===== src/rtl/divider_pkg.sv =====
// Shared types for the iterative divider.
// div_state_t : controller states used by iter_divider.
package divider_pkg;

  typedef enum logic [1:0] {
    IDLE,
    CALC,
    FIX,
    DONE
  } div_state_t;

endpackage


===== src/rtl/div_step.sv =====
// One iteration of a radix-2 restoring divider (purely combinational).
// Ports:
//   part_rem  - partial remainder entering this iteration (WIDTH+1 bits)
//   next_bit  - next dividend bit shifted into the remainder
//   divisor   - magnitude of the divisor
//   new_rem   - partial remainder leaving this iteration
//   q_bit     - quotient bit produced by this iteration
module div_step #(
  parameter int WIDTH = 16
) (
  input  logic [WIDTH:0]   part_rem,
  input  logic             next_bit,
  input  logic [WIDTH-1:0] divisor,
  output logic [WIDTH:0]   new_rem,
  output logic             q_bit
);

  logic [WIDTH+1:0] shifted;
  logic [WIDTH+1:0] trial;

  always_comb begin
    shifted = {part_rem, next_bit};
    trial   = shifted - {2'b00, divisor};
    // A clear sign bit means the divisor fit: keep the difference.
    q_bit   = ~trial[WIDTH+1];
    new_rem = q_bit ? trial[WIDTH:0] : shifted[WIDTH:0];
  end

endmodule


===== src/rtl/iter_divider.sv =====
// Multi-cycle signed/unsigned integer divider, one quotient bit per clock.
// Ports:
//   clk, rst              - clock, synchronous active-high reset
//   in_valid / in_ready   - operation request handshake
//   signed_mode           - 1 = two's-complement operands, 0 = unsigned
//   dividend, divisor     - operands (WIDTH bits)
//   out_valid / out_ready - result handshake; results held while stalled
//   quotient, remainder   - results (WIDTH bits)
//   div_by_zero, overflow - divisor was zero / signed MIN / -1
module iter_divider
  import divider_pkg::*;
#(
  parameter int WIDTH = 16
) (
  input  logic             clk,
  input  logic             rst,
  input  logic             in_valid,
  output logic             in_ready,
  input  logic             signed_mode,
  input  logic [WIDTH-1:0] dividend,
  input  logic [WIDTH-1:0] divisor,
  output logic             out_valid,
  input  logic             out_ready,
  output logic [WIDTH-1:0] quotient,
  output logic [WIDTH-1:0] remainder,
  output logic             div_by_zero,
  output logic             overflow
);

  localparam int CNT_W = $clog2(WIDTH + 1);
  localparam logic [WIDTH-1:0] MIN_VAL = {1'b1, {(WIDTH-1){1'b0}}};

  function automatic logic [WIDTH-1:0] abs_val(input logic [WIDTH-1:0] value,
                                               input logic             sgn);
    return (sgn && value[WIDTH-1]) ? -value : value;
  endfunction

  div_state_t       state;
  logic [CNT_W-1:0] cnt;
  logic [WIDTH:0]   rem_r;
  // Holds the dividend magnitude; quotient bits shift in from the bottom as
  // dividend bits leave from the top, so after WIDTH steps it is the quotient.
  logic [WIDTH-1:0] work_r;
  logic [WIDTH-1:0] dsr_r;
  logic             q_neg;
  logic             r_neg;

  logic [WIDTH:0]   step_rem;
  logic             step_q;

  div_step #(.WIDTH(WIDTH)) u_step (
    .part_rem (rem_r),
    .next_bit (work_r[WIDTH-1]),
    .divisor  (dsr_r),
    .new_rem  (step_rem),
    .q_bit    (step_q)
  );

  always_ff @(posedge clk) begin
    if (rst) begin
      state       <= IDLE;
      in_ready    <= 1'b1;
      out_valid   <= 1'b0;
      quotient    <= '0;
      remainder   <= '0;
      div_by_zero <= 1'b0;
      overflow    <= 1'b0;
      cnt         <= '0;
      rem_r       <= '0;
      work_r      <= '0;
      dsr_r       <= '0;
      q_neg       <= 1'b0;
      r_neg       <= 1'b0;
    end else begin
      case (state)
        IDLE: begin
          if (in_valid) begin
            in_ready    <= 1'b0;
            div_by_zero <= 1'b0;
            overflow    <= 1'b0;
            if (divisor == '0) begin
              quotient    <= '1;
              remainder   <= dividend;
              div_by_zero <= 1'b1;
              out_valid   <= 1'b1;
              state       <= DONE;
            end else if (signed_mode && dividend == MIN_VAL && divisor == '1) begin
              quotient  <= MIN_VAL;
              remainder <= '0;
              overflow  <= 1'b1;
              out_valid <= 1'b1;
              state     <= DONE;
            end else begin
              work_r <= abs_val(dividend, signed_mode);
              dsr_r  <= abs_val(divisor, signed_mode);
              q_neg  <= signed_mode & (dividend[WIDTH-1] ^ divisor[WIDTH-1]);
              r_neg  <= signed_mode & dividend[WIDTH-1];
              rem_r  <= '0;
              cnt    <= CNT_W'(WIDTH);
              state  <= CALC;
            end
          end
        end
        CALC: begin
          rem_r  <= step_rem;
          work_r <= {work_r[WIDTH-2:0], step_q};
          cnt    <= cnt - 1'b1;
          if (cnt == CNT_W'(1)) begin
            state <= FIX;
          end
        end
        FIX: begin
          quotient  <= q_neg ? -work_r : work_r;
          remainder <= r_neg ? -rem_r[WIDTH-1:0] : rem_r[WIDTH-1:0];
          out_valid <= 1'b1;
          state     <= DONE;
        end
        DONE: begin
          if (out_ready) begin
            out_valid <= 1'b0;
            in_ready  <= 1'b1;
            state     <= IDLE;
          end
        end
        default: begin
          state     <= IDLE;
          in_ready  <= 1'b1;
          out_valid <= 1'b0;
        end
      endcase
    end
  end

endmodule


===== config.mk =====
export PLATFORM = asap7
export DESIGN_NAME = iter_divider
export DESIGN_NICKNAME = d
export VERILOG_FILES = /design/src/rtl/divider_pkg.sv /design/src/rtl/div_step.sv /design/src/rtl/iter_divider.sv
export SDC_FILE = /design/constraint.sdc
export NUM_CORES = 1
export LEC_CHECK = 0
export BUFFER_PORTS_ARGS = -buffer_cell BUFx2_ASAP7_75t_R
export CORE_MARGIN = 2
export CORE_UTILIZATION = 60
export CORNER = TC
export DETAILED_ROUTE_END_ITERATION = 10
export PLACE_DENSITY = 0.9
export SYNTH_ARGS = -nofsm -noshare
export SYNTH_HDL_FRONTEND = slang
export SYNTH_HIERARCHICAL = 1
export SYNTH_MINIMUM_KEEP_SIZE = 0
export SYNTH_SLANG_ARGS = --single-unit

===== constraint.sdc =====
# times in ps, capacitances in fF
create_clock -name clk -period 540 [get_ports clk]
set_clock_uncertainty 20 [all_clocks]
set_input_delay 81 -clock clk [delete_from_list [all_inputs] [get_ports clk]]
set_output_delay 81 -clock clk [all_outputs]
set_load 5 [all_outputs]

==> results.cfg, run 1 <==
[outcome]
outcome = finished clean

[global_route]
grt_pass1_wl_mm = 3.42
grt_max_degree = 55
overflow = 0
grt_util_all_layers_pct = 8.58
grt_pass1_vias = 6911

[route]
route.detailed.drc = 0
viasPerCell = 7.95
num_vias = 7810
drt_iter0_markers = 248
avgRoutedWirePerCell_um = 2.18
finalWirelength_mm = 2.15
firstDrtPassIters = 4
antenna_left = 0

[sta]
maxSlewViolCount = 0
hold_slack_ps = 25.6
final-setup-viol-count = 0
setup_ws_ps = 58.0
min_period_ps = 482
fmax_mhz = 2070
worst_slew_pin_slew_ps = 194
setup_tns_ps = 0
rsz0062_at_grt = false
hold_violations = 0
min_period_over_period_pct = 89.3
slew_headroom_pct = 39.3

[power_and_ir_drop]
power_leakage_nw = 100
switching_share_pct = 36.2
p_per_area_nw_per_um2 = 7250
power.switching_w = 0.000289
combPwrFrac_pct = 52.2
clkPwrFrac_pct = 15.3
power.share.sequential_pct = 32.5
ir_worst_vdd_mv = 2.27
p_int_w = 0.000509

[layout]
layout-area-overhead-vs-synth_pct = 5.37
antenna_cells = 0
final_cell_mix = INVx1 (108), DFFHQNx1 (94), XNOR2x2 (75)
fin_cells = 983
final_layout_size_suffix_gt1_share_pct = 40.6
layout_commonest_cell = INVx1
final_nets = 920

[synthesis]
postSynthAreaPerCell_um2 = 0.123
yosysSeqAreaShare_pct = 26.2
syn-num-nets = 889
ys.flop_type = DFFHQNx1
netlist_instances = 851
synthArstFlopShare_pct = 0
synth_top_cell_area_share_pct = 26.2
ys_seq_elements = 94
syn-cell-area_um2 = 104
synthDistinctLibCells = 42
synth_top_cell_by_area = DFFHQNx1
yosys_warnings = 33
synth_area_leaders = DFFHQNx1 (26%), XNOR2x2 (12%), OA211x2 (6.5%)

[clock_network]
clkTransAtPathRegs_ps = 28
clkLatencyLatePin_ps = 67
cts-hold-fix-buffers = 0
tritoncts = built
cts.sinks = 94
clock_path_buffers = 2
numCtsBuffers = 9
root_buffer = BUFx4
cts_setup_buffers = 0
cts_max_level = 3
cts_resized = 0

[die]
num_rows = 48
die_x_um = 17.2
fp.dieH_um = 17.2
io_pins = 73
die-area_um2 = 296
core_um2 = 170
start_util_pct = 61.4

[placed_design]
dp.cells = 967
place_ws_ps = 66.5
port_buffers = 72
gp_congestion = 0.582
hpwl_mm = 1.63

[flow_run]
maxCapViolations = 0

[critical_path]
worstPathMaxFanout = 18
reg2reg_slack_ps = 58
cp.required_ps = 584
rr_endpoint = rem_r[6]$_SDFFE_PP0P_
end_kind = register
rr_startpoint = rem_r[0]$_SDFFE_PP0P_
critical_path_arrival_ps = 526
crit_path_start = rem_r[0]$_SDFFE_PP0P_
reg2reg_depth = 11
cp-start-kind = register
path_class = reg2reg

[min_path]
hold_path.class = in2reg
min-delay-start = divisor[12]
min_to = dsr_r[12]$_SDFFE_PP0P_
whs_path_depth = 3
-- final cells by class --
class,count,area (um2)
inverters,109,4.78
well taps,96,2.80
clock buffers,11,1.33
clock inverters,5,0.365
repair buffers,80,6.01
multi-input cells,588,67.4
flip-flops and latches,94,27.4
fillers,876,60.0
-- synthesized netlist by cell type, drive strengths merged, types with 10 or more instances --
master  count
AND2       41
AND3       28
AND4       19
AO21       64
AO221      11
AO32       39
AOI21      17
AOI221     10
BUF        60
DFFHQN     94
INV       109
NAND2      33
NOR2       36
OA21       35
OA211      58
OAI21      16
OR2        17
OR3        35
XNOR2      78
-- registers in the layout, indices dropped and copies added (netlist names), 2 cells and up --
register	flops
work_r	16
remainder	16
quotient	16
cnt	5
state	2
rem_r	17
dsr_r	16
-- how the worst max path moves through the flow --
stage | slack [ps] | endpoint
3_5_place_dp | 66 | rem_r[6]$_SDFFE_PP0P_
2_1_floorplan | 107 | rem_r[15]$_SDFFE_PP0P_
5_1_grt | 48 | rem_r[6]$_SDFFE_PP0P_
3_3_place_gp | 76 | rem_r[6]$_SDFFE_PP0P_
4_1_cts | 62 | rem_r[6]$_SDFFE_PP0P_
6_report | 58 | rem_r[6]$_SDFFE_PP0P_
-- per-layer routing --
metal  GRT usage (%)  routed length (um)
M2              20.2                 826
M3              16.6                 999
M4              2.30                 258
M5              2.55                  60
M6                 0                   0
M7                 0                   0
-- cell families (layout without fill, tap and decap cells) --
kind of cell,after synthesis,in the layout,share of synthesized area [%]
AOI/OAI and AO/OA,269,269,30.4
xor gates and xnor gates,87,87,13.4
adders and majority gates,7,7,0.949
buffers and inverters,169,205,9.25
DFF,94,94,26.2
and+or+nand+nor,225,225,19.7
-- power groups by stage --
stage / clock network (W) / logic (W) / registers (W)
after floorplan: 0 / 0.000391 / 0.000261
after global placement: 0 / 0.000410 / 0.000268
after detailed placement: 0 / 0.000414 / 0.000269
after CTS: 0.000122 / 0.000415 / 0.000260
after global routing: 0.000127 / 0.000434 / 0.000261
final: 0.000122 / 0.000417 / 0.000260
-- stage by stage --
step / area [um2] / utilization (%) / power (W)
after floorplan: 104 / - / 0.000652
after detailed placement: 108 / 63.7 / 0.000683
after CTS: 110 / 64.7 / 0.000797
after global routing: 110 / 64.7 / 0.000823
final: 110 / 64.7 / 0.000799
after global placement: 108 / 63.7 / 0.000678
-- worst max-delay path: stages, from the launching register on --
cell and delay, ps:
DFFHQNx1 79, INVx1 34, INVx1 25, FAx1 32, MAJx2 37, OA211x2 35, AO21x1 28, AO21x1 26
XNOR2x2 56, OR2x2 36, XNOR2x2 34, AO32x2 33
Note: power is estimated with default switching activity, not from simulation.
==> inputs of run 2 (changes only) <==
--- a/config.mk
+++ b/config.mk
@@ -9,6 +9,7 @@
 export CORE_MARGIN = 2
 export CORE_UTILIZATION = 60
 export CORNER = TC
+export CTS_BUF_LIST = BUFx4_ASAP7_75t_R BUFx8_ASAP7_75t_R
 export DETAILED_ROUTE_END_ITERATION = 10
 export PLACE_DENSITY = 0.9
 export SYNTH_ARGS = -nofsm -noshare
==> results.cfg, run 2 (synthesis gave the netlist of run 1 again) <==
[outcome]
outcome = finished clean

[die]
die_x_um = 17.2
io_pins = 73
core_um2 = 170
num_rows = 48
start_util_pct = 61.4
die-area_um2 = 296
fp.dieH_um = 17.2

[clock_network]
clock_path_buffers = 2
clkLatencyLatePin_ps = 68
cts-hold-fix-buffers = 0
tritoncts = built
cts_setup_buffers = 0
cts_resized = 0
cts.sinks = 94
clkTransAtPathRegs_ps = 28
cts_max_level = 3
root_buffer = BUFx4
numCtsBuffers = 9

[power_and_ir_drop]
p_per_area_nw_per_um2 = 7140
ir_worst_vdd_mv = 2.27
power_leakage_nw = 99.6

[sta]
hold_violations = 0
slew_headroom_pct = 39.7
final-setup-viol-count = 0
fmax_mhz = 2070
min_period_over_period_pct = 89.4
min_period_ps = 483
rsz0062_at_grt = false
worst_slew_pin_slew_ps = 193
maxSlewViolCount = 0
setup_tns_ps = 0

[global_route]
grt_max_degree = 55
grt_pass1_vias = 6886
grt_util_m2_pct = 20.3
grtUsagem4_pct = 2.28
use_m3_pct = 16.4
busiest_layer = M2
overflow = 0
grt_util_all_layers_pct = 8.56
grt_pass1_wl_mm = 3.41

[critical_path]
crit_chain = INVx1, INVx1, FAx1, MAJx2, OA211x2, AO21x1, AO21x1, XNOR2x2, OR2x2, XNOR2x2, AO32x2
crit_cells = 11
reg2reg_depth = 11
cp.required_ps = 584
path_class = reg2reg
critical_path_arrival_ps = 527
path_buf_inv = 2
worstPathMaxFanout = 18
cp-start-kind = register
critical-path-top-delay-family = compound AO/OA/AOI/OAI gates
end_kind = register
cpMaxStageDelayCell = DFFHQNx1
max_stage_delay_ps = 79

[route]
finalWirelength_mm = 2.14
firstDrtPassIters = 4
drt_iter0_markers = 245
route.detailed.drc = 0
viasPerCell = 7.94
avgRoutedWirePerCell_um = 2.18
antenna_left = 0
num_vias = 7802

[min_path]
whs_path_depth = 3
hold_path.class = in2reg

[flow_run]
maxCapViolations = 0

[layout]
layout_commonest_cell = INVx1
post-route-util_pct = 64.6
final_cell_mix = INVx1 (108), DFFHQNx1 (94), XNOR2x2 (75)
largest_register_ffs = 17
final_nets = 920
layout-area-overhead-vs-synth_pct = 5.09
final_layout_size_suffix_gt1_share_pct = 40.6
antenna_cells = 0
largest_register = rem_r

[placed_design]
gp_congestion = 0.582
hpwl_mm = 1.63
port_buffers = 72
run 2: changes by cell type in the layout (fill, tap and decap cells not counted), sizes merged:
cell	previous run	this run
BUF	91	89
INV	114	116
run 2: where the power goes:
part           internal (W)  switching, W  leakage, nW  total (W)
Clock             0.0000349     0.0000724         1.56   0.000107
Combinational      0.000223      0.000193         77.2   0.000416
Sequential         0.000236     0.0000235         20.9   0.000260
Total              0.000495      0.000289         99.6   0.000784
run 2: worst paths after layout:
path	start	end	slack (ps)
min	divisor[12]	dsr_r[12]$_SDFFE_PP0P_	25
max	rem_r[0]$_SDFFE_PP0P_	rem_r[6]$_SDFFE_PP0P_	57
min reg2reg	quotient[0]$_SDFFE_PP0P_	quotient[0]$_SDFFE_PP0P_	38
max reg2reg	rem_r[0]$_SDFFE_PP0P_	rem_r[6]$_SDFFE_PP0P_	57
run 2: worst reg2reg max path, delay by kind of cell, from the launching register on:
kind | cells | stage delay (ps)
and+or+nand+nor | 1 | 39
AOI/OAI and AO/OA | 4 | 122
buffers and inverters | 2 | 61
xor gates and xnor gates | 2 | 90
adders and majority gates | 2 | 69
DFF | 1 | 79
run 2: layout make-up:
type                            count  area [um2]
Multi-Input combinational cell    588        67.4
Timing Repair Buffer               80        6.01
Inverter                          109        4.78
Clock buffer                        9       0.919
Tap cell                           96        2.80
Clock inverter                      7       0.481
Sequential cell                    94        27.4
Fill cell                         875        60.3
run 2: per-layer routing:
metal | up-vias | wire length, um
M3 | 550 | 989
M1 | 3052 | -
M4 | 50 | 262
M5 | 0 | 62
M6 | 0 | 0
M2 | 4150 | 828
M7 | - | 0
run 2: through the flow:
step | total power [W] | area (um2) | hold WS [ps] | worst slack (ps) | instances
2_1_floorplan | 0.000652 | 104 | 36.5 | 107 | 851
3_3_place_gp | 0.000678 | 108 | 38.2 | 75.9 | 967
3_5_place_dp | 0.000683 | 108 | 37.8 | 66.5 | 967
4_1_cts | 0.000782 | 110 | 23.6 | 62.1 | 983
5_1_grt | 0.000808 | 110 | 21.7 | 47.7 | 983
6_report | 0.000784 | 110 | 25.3 | 57.3 | 983
